<file path="src/rtl/ts_int_sched_if.sv">
// ts_int_sched_if: raster/strobe inputs, register write port and interrupt
// strobe outputs of the raster interrupt scheduler, grouped as one bundle.
// The master side drives raster timing and register writes; the slave side
// (the scheduler) returns the INT start strobes, INTMASK and the line number.
interface ts_int_sched_if #(
    parameter int VCNT_W  = 9,
    parameter int HSINT_W = 8
);
    logic               line_start;
    logic               frame_start;
    logic [HSINT_W-1:0] hcnt;
    logic               dma_done;
    logic               wr_en;
    logic [2:0]         wr_addr;
    logic [7:0]         wr_data;
    logic               int_start_frm;
    logic               int_start_lin;
    logic               int_start_dma;
    logic [7:0]         intmask;
    logic [VCNT_W-1:0]  vline;

    modport master (
        output line_start, frame_start, hcnt, dma_done, wr_en, wr_addr, wr_data,
        input  int_start_frm, int_start_lin, int_start_dma, intmask, vline
    );

    modport slave (
        input  line_start, frame_start, hcnt, dma_done, wr_en, wr_addr, wr_data,
        output int_start_frm, int_start_lin, int_start_dma, intmask, vline
    );
endinterface

</file>
<file path="src/rtl/ts_int_sched.sv">
// ts_int_sched: raster-position interrupt scheduler feeding the Z80 interrupt
// controller. Tracks the video line, raises a frame INT when the raster reaches
// the programmed (VSINT, HSINT) point, raises line INTs (optionally decimated by
// LSTEP) and turns the DMA-complete edge into a strobe. Also holds INTMASK.
//
// Build option: define INT_SCHED_LSTEP_EN to implement the LSTEP register and
// the line-INT decimation counter. Without it every line start produces a line
// INT and register address 4 is ignored.
//
// VSINT is written as a low byte (address 1) plus bit 8 (address 2), so VCNT_W
// is expected to be 9.
module ts_int_sched #(
    parameter int VCNT_W  = 9,
    parameter int VTOTAL  = 320,
    parameter int HSINT_W = 8
) (
    input  logic          clk,
    input  logic          res,
    ts_int_sched_if.slave bus
);
    localparam logic [VCNT_W-1:0] LP_VLAST  = VCNT_W'(VTOTAL - 1);
    localparam logic [VCNT_W:0]   LP_VTOTAL = (VCNT_W + 1)'(VTOTAL);
    localparam logic [VCNT_W-1:0] LP_VZERO  = VCNT_W'(0);
    localparam logic [VCNT_W-1:0] LP_VONE   = VCNT_W'(1);

    localparam logic [2:0] LP_A_HSINT = 3'd0;
    localparam logic [2:0] LP_A_VSLO  = 3'd1;
    localparam logic [2:0] LP_A_VSHI  = 3'd2;
    localparam logic [2:0] LP_A_MASK  = 3'd3;

    logic [HSINT_W-1:0] r_hsint;
    logic [VCNT_W-1:0]  r_vsint;
    logic [7:0]         r_intmask;
    logic [VCNT_W-1:0]  r_vline;
    logic [VCNT_W-1:0]  w_vline_nxt;
    logic               r_frm_hit;
    logic               r_dma;
    logic               r_int_frm;
    logic               r_int_lin;
    logic               r_int_dma;
    logic               w_vsint_ok;
    logic               w_frm_hit;
    logic               w_lin_fire;
    logic               w_dma_rise;

    // Configuration registers; a write becomes visible on the cycle after the strobe.
    always_ff @(posedge clk or posedge res) begin
        if (res) begin
            r_hsint   <= {HSINT_W{1'b0}};
            r_vsint   <= {VCNT_W{1'b0}};
            r_intmask <= 8'h01;
        end else if (bus.wr_en) begin
            case (bus.wr_addr)
                LP_A_HSINT: r_hsint      <= HSINT_W'(bus.wr_data);
                LP_A_VSLO:  r_vsint[7:0] <= bus.wr_data;
                LP_A_VSHI:  r_vsint[8]   <= bus.wr_data[0];
                LP_A_MASK:  r_intmask    <= bus.wr_data;
                default:    ;
            endcase
        end
    end

    // Next line number: frame start forces line 0, a line start advances and wraps.
    always_comb begin
        w_vline_nxt = r_vline;
        if (bus.frame_start) begin
            w_vline_nxt = LP_VZERO;
        end else if (bus.line_start) begin
            if (r_vline == LP_VLAST) begin
                w_vline_nxt = LP_VZERO;
            end else begin
                w_vline_nxt = r_vline + LP_VONE;
            end
        end else begin
            w_vline_nxt = r_vline;
        end
    end

    // Line counter register.
    always_ff @(posedge clk or posedge res) begin
        if (res) begin
            r_vline <= {VCNT_W{1'b0}};
        end else begin
            r_vline <= w_vline_nxt;
        end
    end

    // A VSINT beyond the last line can never be reached, so it never matches.
    assign w_vsint_ok = ({1'b0, r_vsint} < LP_VTOTAL);
    assign w_frm_hit  = w_vsint_ok && (r_vline == r_vsint) && (bus.hcnt == r_hsint);
    assign w_dma_rise = bus.dma_done && !r_dma;

`ifdef INT_SCHED_LSTEP_EN
    localparam logic [2:0] LP_A_LSTEP = 3'd4;

    logic [7:0] r_lstep;
    logic [7:0] r_lctr;
    logic [7:0] w_lctr_nxt;

    // LSTEP register; a new step is only picked up at the next counter reload.
    always_ff @(posedge clk or posedge res) begin
        if (res) begin
            r_lstep <= 8'h00;
        end else if (bus.wr_en && (bus.wr_addr == LP_A_LSTEP)) begin
            r_lstep <= bus.wr_data;
        end
    end

    // Line decimation: frame start always fires and reloads; other lines fire when the countdown is spent.
    always_comb begin
        w_lin_fire = 1'b0;
        w_lctr_nxt = r_lctr;
        if (bus.frame_start) begin
            w_lin_fire = 1'b1;
            w_lctr_nxt = r_lstep;
        end else if (bus.line_start) begin
            if (r_lctr == 8'h00) begin
                w_lin_fire = 1'b1;
                w_lctr_nxt = r_lstep;
            end else begin
                w_lin_fire = 1'b0;
                w_lctr_nxt = r_lctr - 8'h01;
            end
        end else begin
            w_lin_fire = 1'b0;
            w_lctr_nxt = r_lctr;
        end
    end

    // Line-step countdown register.
    always_ff @(posedge clk or posedge res) begin
        if (res) begin
            r_lctr <= 8'h00;
        end else begin
            r_lctr <= w_lctr_nxt;
        end
    end
`else
    // No decimation: every line start (including the frame's first line) fires.
    always_comb begin
        w_lin_fire = bus.frame_start || bus.line_start;
    end
`endif

    // Edge history for the frame match and the DMA busy level.
    always_ff @(posedge clk or posedge res) begin
        if (res) begin
            r_frm_hit <= 1'b0;
            r_dma     <= 1'b0;
        end else begin
            r_frm_hit <= w_frm_hit;
            r_dma     <= bus.dma_done;
        end
    end

    // Single-cycle INT start strobes, one clock after their triggering condition.
    always_ff @(posedge clk or posedge res) begin
        if (res) begin
            r_int_frm <= 1'b0;
            r_int_lin <= 1'b0;
            r_int_dma <= 1'b0;
        end else begin
            r_int_frm <= w_frm_hit && !r_frm_hit;
            r_int_lin <= w_lin_fire;
            r_int_dma <= w_dma_rise;
        end
    end

    assign bus.int_start_frm = r_int_frm;
    assign bus.int_start_lin = r_int_lin;
    assign bus.int_start_dma = r_int_dma;
    assign bus.intmask       = r_intmask;
    assign bus.vline         = r_vline;
endmodule

</file>
<file path="src/flat_wrapper.sv">
// flat-port wrapper written by rule: the top's interface ports become plain ports
module ts_int_sched_flat 
#(
    parameter int VCNT_W  = 9,
    parameter int VTOTAL  = 320,
    parameter int HSINT_W = 8
)
  (clk, res, bus_line_start, bus_frame_start, bus_hcnt, bus_dma_done, bus_wr_en, bus_wr_addr, bus_wr_data, bus_int_start_frm, bus_int_start_lin, bus_int_start_dma, bus_intmask, bus_vline);
  ts_int_sched_if #(.VCNT_W(VCNT_W), .HSINT_W(HSINT_W)) bus_i ();
  input  logic clk;
  input  logic res;
  input wire logic [$bits(bus_i.line_start)-1:0] bus_line_start;
  input wire logic [$bits(bus_i.frame_start)-1:0] bus_frame_start;
  input wire logic [$bits(bus_i.hcnt)-1:0] bus_hcnt;
  input wire logic [$bits(bus_i.dma_done)-1:0] bus_dma_done;
  input wire logic [$bits(bus_i.wr_en)-1:0] bus_wr_en;
  input wire logic [$bits(bus_i.wr_addr)-1:0] bus_wr_addr;
  input wire logic [$bits(bus_i.wr_data)-1:0] bus_wr_data;
  output wire logic [$bits(bus_i.int_start_frm)-1:0] bus_int_start_frm;
  output wire logic [$bits(bus_i.int_start_lin)-1:0] bus_int_start_lin;
  output wire logic [$bits(bus_i.int_start_dma)-1:0] bus_int_start_dma;
  output wire logic [$bits(bus_i.intmask)-1:0] bus_intmask;
  output wire logic [$bits(bus_i.vline)-1:0] bus_vline;
  assign bus_i.line_start = bus_line_start;
  assign bus_i.frame_start = bus_frame_start;
  assign bus_i.hcnt = bus_hcnt;
  assign bus_i.dma_done = bus_dma_done;
  assign bus_i.wr_en = bus_wr_en;
  assign bus_i.wr_addr = bus_wr_addr;
  assign bus_i.wr_data = bus_wr_data;
  assign bus_int_start_frm = bus_i.int_start_frm;
  assign bus_int_start_lin = bus_i.int_start_lin;
  assign bus_int_start_dma = bus_i.int_start_dma;
  assign bus_intmask = bus_i.intmask;
  assign bus_vline = bus_i.vline;
  ts_int_sched #(.VCNT_W(VCNT_W), .VTOTAL(VTOTAL), .HSINT_W(HSINT_W)) u_core (.clk(clk), .res(res), .bus(bus_i));
endmodule
</file>
<file path="config.mk">
export PLATFORM = asap7
export DESIGN_NAME = ts_int_sched_flat
export DESIGN_NICKNAME = d
export VERILOG_FILES = /design/src/rtl/ts_int_sched_if.sv /design/src/rtl/ts_int_sched.sv /design/src/flat_wrapper.sv
export SDC_FILE = /design/constraint.sdc
export NUM_CORES = 1
export LEC_CHECK = 0
export ABC_AREA = 1
export BUFFER_PORTS_ARGS = -buffer_cell BUFx3_ASAP7_75t_R
export CAP_MARGIN = 5
export CORE_ASPECT_RATIO = 1.2
export CORE_MARGIN = 1.2
export CORE_UTILIZATION = 47
export CORNER = TC
export CTS_CLUSTER_DIAMETER = 20
export CTS_CLUSTER_SIZE = 12
export DETAILED_ROUTE_END_ITERATION = 10
export MAX_ROUTING_LAYER = M5
export PLACE_DENSITY = 0.7
export REMOVE_ABC_BUFFERS = 1
export SLEW_MARGIN = 20
export SYNTH_ARGS = -nofsm -noshare
export SYNTH_HDL_FRONTEND = slang
export SYNTH_SLANG_ARGS = --single-unit
</file>
<file path="constraint.sdc">
# times in ps, capacitances in fF
create_clock -name clk -period 440 [get_ports clk]
set_clock_uncertainty 5 [all_clocks]
set_input_delay 44 -clock clk [delete_from_list [all_inputs] [get_ports clk]]
set_output_delay 44 -clock clk [all_outputs]
set_load 5 [all_outputs]
</file>
; ---- Word level (Yosys, flattened, before mapping)
; Index checks and enable logic that the tools add are counted.
[op_classes]
n_div = 0
mul = 0
shift = 0
add_sub_neg = 1
n_eq_ne = 6
mux = 3
n_reduce_logical = 13
bitwise = 0
order_cmp = 1
[ops]
columns = operator, count
row1 = 9-bit two-way mux, 3
row2 = "9-bit by 1-bit adder with 9-bit output, second input constant", 1
row3 = 9-bit == test, 1
row4 = "9-bit == test, second input constant", 1
row5 = "9-bit < comparator, second input constant", 1
row6 = 8-bit == test, 1
row7 = 2-bit AND reduction, 4
row8 = "3-bit by 2-bit == test with 1-bit output, second input constant", 2
row9 = 1-bit logical AND, 4
row10 = "3-bit by 1-bit == test with 1-bit output, second input constant", 1
row11 = 3-bit logical NOT, 1
row12 = 1-bit logical NOT, 2
row13 = 2-bit nonzero test, 1
row14 = 1-bit logical OR, 1
[word_totals]
mem_bits_ro = 0
n_memories = 0
word_cells = 34
latch_bits = 0
output_inout_bits = 20
input_bits = 25
regBits = 39
ram_bits = 0

; ---- Longest topological paths before layout
; Gate-level depths: netlist of run 1.
[depth]
word_depth = 4
mapped_depth = 7
depth_no_buf = 7

; ---- Least setup slack after synthesis of run 1
; OpenSTA, ideal clock, no wires.
[synth_timing]
path_kind = register -> register
startpoint = register u_core.r_vline[0] (netlist: u_core.bus.vline[0])
endpoint = register u_core.r_vline[7] (netlist: u_core.bus.vline[7])
path_stages_with_launch = 7
setup_time_ps = 21.2
path_buffers = 0
synth_period_minus_slack_ps = 224.5
slack_ps = 215.5
required_ps = 413.8
t_arrival_ps = 198.3
cell_sequence = DFFASRHQNx1 -> NOR2x1 -> NAND2x2 -> NOR2x2 -> AND3x4 -> AND2x4 -> NOR2x2
[synth_via]
elab_chain_cells = 4
elab_cells_between_ends = 5
classes_between = add/sub (1) / eq/ne (1) / mux (3)
[synth_lines]
columns = item, line
row1 = start: declaration, ts_int_sched.sv:34  ; logic [VCNT_W-1:0] r_vline;
row2 = start signal: assignment, ts_int_sched.sv:82  ; r_vline <= {VCNT_W{1'b0}};
row3 = start signal: assignment, ts_int_sched.sv:84  ; r_vline <= w_vline_nxt;
row4 = 9-bit by 1-bit adder with 9-bit output or 9-bit == test (tied branches), "ts_int_sched.sv:72, ts_int_sched.sv:69"
row5 = 9-bit two-way mux *, ts_int_sched.sv:69  ; if (r_vline == LP_VLAST) begin
row6 = 9-bit two-way mux *, ts_int_sched.sv:68  ; end else if (bus.line_start) begin
row7 = 9-bit two-way mux *, ts_int_sched.sv:66  ; if (bus.frame_start) begin
; Every way passes the cells marked *; elsewhere a longest branch is shown, timed or not. The select of a mux whose other input is x is not followed.
; A chain may end at the register's enable or synchronous reset.

; ---- Worst setup path after layout of run 1
[layout_timing]
startpoint = register u_core.r_vline[8] (netlist: u_core.bus.vline[8])
endpoint = output port bus_vline[8]
[layout_lines]
columns = item, line
row1 = end: declaration, flat_wrapper.sv:23  ; output wire logic [$bits(bus_i.vline)-1:0] bus_vline;
; No word-level cell between the ends.

==> results of run 1 <==
==> cell families after synthesis <==
group,after synthesis
AOI/OAI and AO/OA,45
xor gates and xnor gates,11
buffers and inverters,44
DFF,39
other,1
and+or+nand+nor,74
==> worst max-delay path by stage <==
stage | to | slack, ps | depth (start not counted)
6_report | bus_vline[8] | 194 | 2
5_1_grt | bus_vline[6] | 185 | 2
4_1_cts | bus_vline[8] | 193 | 2
3_5_place_dp | u_core.bus.vline[6] | 200 | 6
3_3_place_gp | u_core.bus.vline[6] | 205 | 6
2_1_floorplan | u_core.bus.vline[7] | 215 | 6
==> routing by layer <==
metal / global-route usage / up-vias / share of wire
M1: - / 806 / -
M2: 0.1344 / 1081 / 0.40
M3: 0.1256 / 103 / 0.48
M4: 0.02243 / 32 / 0.072
M5: 0.02490 / 0 / 0.045
M6: - / 0 / 0
M7: - / - / 0
==> final cells by class <==
type,count,share of cell area
Timing Repair Buffer,55,0.1202
Tap cell,64,0.04808
Multi-Input combinational cell,130,0.3512
Clock inverter,1,0.002254
Inverter,36,0.04395
Clock buffer,5,0.009391
Sequential cell,39,0.3809
Tie cell,39,0.04395
==> worst register-to-register path: cells and delay by family (launching register included) <==
| family | cells | stage delay [ps] |
|---|---|---|
| flops | 1 | 81 |
| simple gates | 2 | 66 |
| buf+inv | 2 | 36 |
| compound gates | 2 | 32 |
==> synthesized netlist by cell type, types with 3 or more instances <==
cell type and instances:
INVx1 33, NAND3x1 3, AND3x1 6, AND2x2 3, AOI21x1 3, DFFASRHQNx1 39
XOR2x2 4, NOR2x1 35, BUFx3 6, XNOR2x2 7, AO21x1 21, OA21x2 13
OAI21x1 3, NAND2x1 15
==> power by group <==
group          switching [W]  leakage, nW  internal (W)
combinational      0.0000398         18.5     0.0000439
clock              0.0000327        0.443     0.0000128
sequential         0.0000138         6.59      0.000100
total              0.0000864         25.6      0.000157
==> metrics by stage <==
step	cells	area [µm²]	total power, W
final	369	38.81	0.0002432
after global routing	369	38.81	0.0002531
after CTS	363	38.37	0.0002440
after detailed placement	353	37.63	0.0001994
after global placement	353	37.63	0.0001987
after floorplan	244	31.83	0.0001790
==> flip-flops by register name, summed over array words and instances, names as in the netlist, 8 cells and up <==
signal,count
u_core.r_hsint,8
u_core.bus.intmask,8
u_core.bus.vline,9
u_core.r_vsint,9
==> timing repair <==
item | CTS | global route
endpoints found under the hold margin | 4 | 16
hold buffers | 4 | 6
setup buffers | 0 | 0
setup endpoints to repair | 0 | 0
==> results.toml, run 1 <==
[routing]
ant_nets = 0
initialDrtViolationCount = 39
routed_wirelength_um = 530
post-route-drc-count = 0
dr_wl_m4_um = 38
drtPass1Iterations = 4
wl_per_cell_um = 1.436
m3_length_um = 257
vias_per_cell = 5.480
drt-m2-wl_um = 211
vias = 2022

[cells_and_area]
fin_nets = 331
drive_gt1_frac = 0.3213
diodes = 0
final_common_cell = "BUFx3"
mostFrequentLayoutCells = "45 x BUFx3, 39 x DFFASRHQNx1, 39 x TIEHIx1"
multi_input_area_um2 = 13.63
area_growth_syn_to_layout_pct = 25.10
fill_cells = 378
utilization = 0.6117
ff_latch_area_um2 = 14.78

[floorplanning]
coreArea_um2 = 63.45
die_area_um2 = 110.9
die_h_um = 11.30
start_util = 0.4890
ios = 45
rows = 32
fp.dieW_um = 9.816

[timing]
timing.final.crit_period_ps = 245.5
fin_tns_setup_ps = 0
whs_ps = 5.865
hold_viol_final = 0
worstMarginPinSlew_ps = 178.2
maxSlewViolCount = 0
slew_headroom = 0.4431
fin_crit_sh = 0.5580
rsz0062_at_grt = "false"
fmax_mhz = 4073
finalSetupViolations = 0
fin_ws_ps = 194.5

[placement]
dp_slack_ps = 199.9
gp_congestion = 0.5964
io_buffers = 44
hpwl_um = 430.8

[synth]
synth_top_cell_by_area = "DFFASRHQNx1"
yosys.cell_types.count = 32
async_reset_ff_frac = 1.000
synth_fa_ha_area_frac = 0
synth_flop_cell = "DFFASRHQNx1"
synth-xor-area-share = 0.05686
synthTopCellsByArea = "DFFASRHQNx1 48%, NOR2x1 9.9%, AO21x1 5.9%"
yosys.area_share.simple = 0.2345
synth-compound-area-share = 0.1480
synth_warnings = 1
syn_area_per_cell_um2 = 0.1450
syn_inst = 214
yosysSeqAreaShare = 0.4765
yosysTopAreaCellShare = 0.4765
netlist_area_um2 = 31.03
synth_comb_area_leader = "simple AND/OR/NAND/NOR gates"
synth-seq-cells = 39

[run_status]
status = "completed"

[worst_setup_path]
r2r_end = "u_core.bus.vline[6]"
critPathTopFamily = "flip-flops"
cp.required_ps = 391
rrSetupSlack_ps = 202
cp_slowest_cell = "DFFASRHQNx1"
cpPeakStageDelay_ps = 92
end_kind = "output pin"
cp.arrival_ps = 197
crit_type = "flip-flop to output pin"
path_cells = "INVx2 > BUFx3"
worst_setup_path_start_kind = "flip-flop"
path_buf_inv = 2
rr_worst_depth = 6
rr_startpoint = "u_core.bus.vline[0]"
startpoint = "u_core.bus.vline[8]"
worstPathMaxFanout = 6

[grt]
overflow = 0
track_usage = 0.08189
grt_max_degree = 22
grt_pass1_vias = 1954
grt_pass1_wl_um = 898

[min_path]
hold_path.class = "primary input to flip-flop"
holdPathEnd = "u_core.bus.vline[8]"
hold_depth = 3
hp-start = "bus_line_start"

[clocking]
cts.sinks = 39
clkTransAtPathRegs_ps = 34
cts_buffers = 5
cts_max_path_buffers = 2
post_cts_resized = 0
cts_root_buffer = "BUFx2"
cts_tree = "done"
clk_latency_ps = 53
htree_levels = 2

[power_and_ir_drop]
p_leak_nw = 25.57
ir_worst_vdd_mv = 1.394
power_density_nw_per_um2 = 6266

[flow_run]
drv_cap = 0
Note: power is estimated with default switching activity, not from simulation.
==> run 2: changes to the inputs <==
clock period = 250 ps   (was 440 ps; I/O delays follow)
==> run 2 against run 1 <==
Hold slack worse by 1.9 ps. Sequential share of layout area is 2.4 points lower. Non-clock buffer count is 30 higher. Setup slack worse by 170 ps. Sequential power grew 75%. Flip-flop and latch count is the same. Register-to-register slack lost 170 ps. Critical path depth did not move.
==> results.toml, run 2 (same netlist as run 1, synthesis figures left out) <==
[worst_setup_path]
worstPathMaxFanout = 6
cp.required_ps = 220
crit_type = "flip-flop to output pin"
end_kind = "output pin"
cp_slowest_cell = "DFFASRHQNx1"
cpPeakStageDelay_ps = 91
path_cells = "INVx2 > BUFx3"
cp.arrival_ps = 197
worst_setup_path_start_kind = "flip-flop"

[cells_and_area]
drive_gt1_frac = 0.3858
fin_nets = 361
mostFrequentLayoutCells = "50 x BUFx3, 41 x BUFx2, 39 x DFFASRHQNx1, 39 x TIEHIx1, 35 x NOR2x1"
final_common_cell = "BUFx3"
postLayoutCellArea_um2 = 41.41
area_growth_syn_to_layout_pct = 33.46
fill_cells = 363
diodes = 0

[timing]
maxSlewViolCount = 0
fmax_mhz = 4411
worstMarginPinSlew_ps = 69.03
rsz0062_at_grt = "false"
slew_headroom = 0.7843
fin_crit_sh = 0.9067
hold_viol_final = 0
fin_tns_setup_ps = 0
finalSetupViolations = 0
timing.final.crit_period_ps = 226.7

[placement]
io_buffers = 44
hpwl_um = 430.5
gp_congestion = 0.5749
dpl_cell_area_um2 = 38.21

[floorplanning]
fp.dieW_um = 9.816
ios = 45
die_area_um2 = 110.9
coreArea_um2 = 63.45
die_h_um = 11.30
start_util = 0.4890
rows = 32

[min_path]
hold_path.class = "primary input to flip-flop"

[power_and_ir_drop]
p_int_w = 0.0003045
power_density_nw_per_um2 = 11090
p_leak_nw = 28.76
ir_worst_vdd_mv = 2.761
power_frac_clock = 0.225
p_sw_w = 0.0001549
comb_power_share = 0.341
pwr-share-seq = 0.434
switching_share = 0.3371

[grt]
overflow = 0
track_usage = 0.08507
grt_pass1_vias = 2085
grt_pass1_wl_um = 918
grt_max_degree = 36

[routing]
vias = 2124
post-route-drc-count = 0
drtPass1Iterations = 2
ant_nets = 0
routed_wirelength_um = 570
wl_per_cell_um = 1.421
vias_per_cell = 5.297
initialDrtViolationCount = 33

[clocking]
postCtsSetupRepairBufs = 0
cts_tree = "done"
cts_max_path_buffers = 2
clk_latency_ps = 53
cts_root_buffer = "BUFx2"
cts_buffers = 5
clkTransAtPathRegs_ps = 35
cts.sinks = 39
htree_levels = 2

[flow_run]
drv_cap = 0

[run_status]
status = "completed"
run 2: worst max-delay path, delay by kind of cell (launching register included):
| kind | cells | cell delay [ps] |
|---|---|---|
| flip-flops | 1 | 91 |
| buffers and inverters | 2 | 51 |
run 2: layout make-up:
| cell class | instances | area (µm²) | area share |
|---|---|---|---|
| repair buffers | 85 | 6.998 | 0.1690 |
| flip-flops and latches | 39 | 14.78 | 0.3570 |
| clock buffers | 8 | 0.7144 | 0.01725 |
| well taps | 64 | 1.866 | 0.04507 |
| multi-input cells | 130 | 13.63 | 0.3292 |
| inverters | 36 | 1.706 | 0.04120 |
| tie cells | 39 | 1.706 | 0.04120 |
run 2: metal layers:
metal	up-vias	wire length, µm	track usage
M7	-	0	-
M4	27	26	0.01918
M1	868	-	-
M2	1148	226	0.1353
M3	81	289	0.1366
M5	0	27	0.02682
M6	0	0	-
run 2: power by group through the flow:
stage,Clock (W),Combinational (W),Sequential (W)
final,0.000103,0.000157,0.000199
after global routing,0.000110,0.000164,0.000201
after CTS,0.000105,0.000157,0.000200
after detailed placement,0,0.000148,0.000204
after global placement,0,0.000147,0.000204
after floorplan,0,0.000113,0.000202
run 2: timing repair:
item / 4_1_cts / 5_1_grt
setup endpoints to repair: 0 / 0
endpoints found under the hold margin: 38 / 1
resized for setup: 0 / 0
hold buffers: 33 / 1
run 2: worst paths after layout:
path                                startpoint                  endpoint  slack, ps  depth (start not counted)
max                        u_core.bus.vline[8]              bus_vline[8]         23                          2
min in group asynchronous                  res  u_core.bus.int_start_lin         14                          5
min                             bus_wr_addr[2]         u_core.r_vsint[8]          4                          4
min reg2reg                       u_core.r_dma  u_core.bus.int_start_dma         57                          1
max in group asynchronous                  res     u_core.bus.intmask[0]        145                          6
max reg2reg                u_core.bus.vline[2]       u_core.bus.vline[7]         31                          6
run 2: stage by stage:
stage | hold slack (ps) | worst slack, ps | power, W | util | cells
after CTS | 0.5152 | 21.99 | 0.0004619 | 0.6514 | 400
after global routing | 1.216 | 14.53 | 0.0004756 | 0.6526 | 401
final | 3.966 | 23.32 | 0.0004593 | 0.6526 | 401
after floorplan | 9.624 | 25.28 | 0.0003150 | - | 244
after global placement | 24.69 | 35.56 | 0.0003515 | 0.6023 | 359
after detailed placement | 25.01 | 31.47 | 0.0003528 | 0.6023 | 359
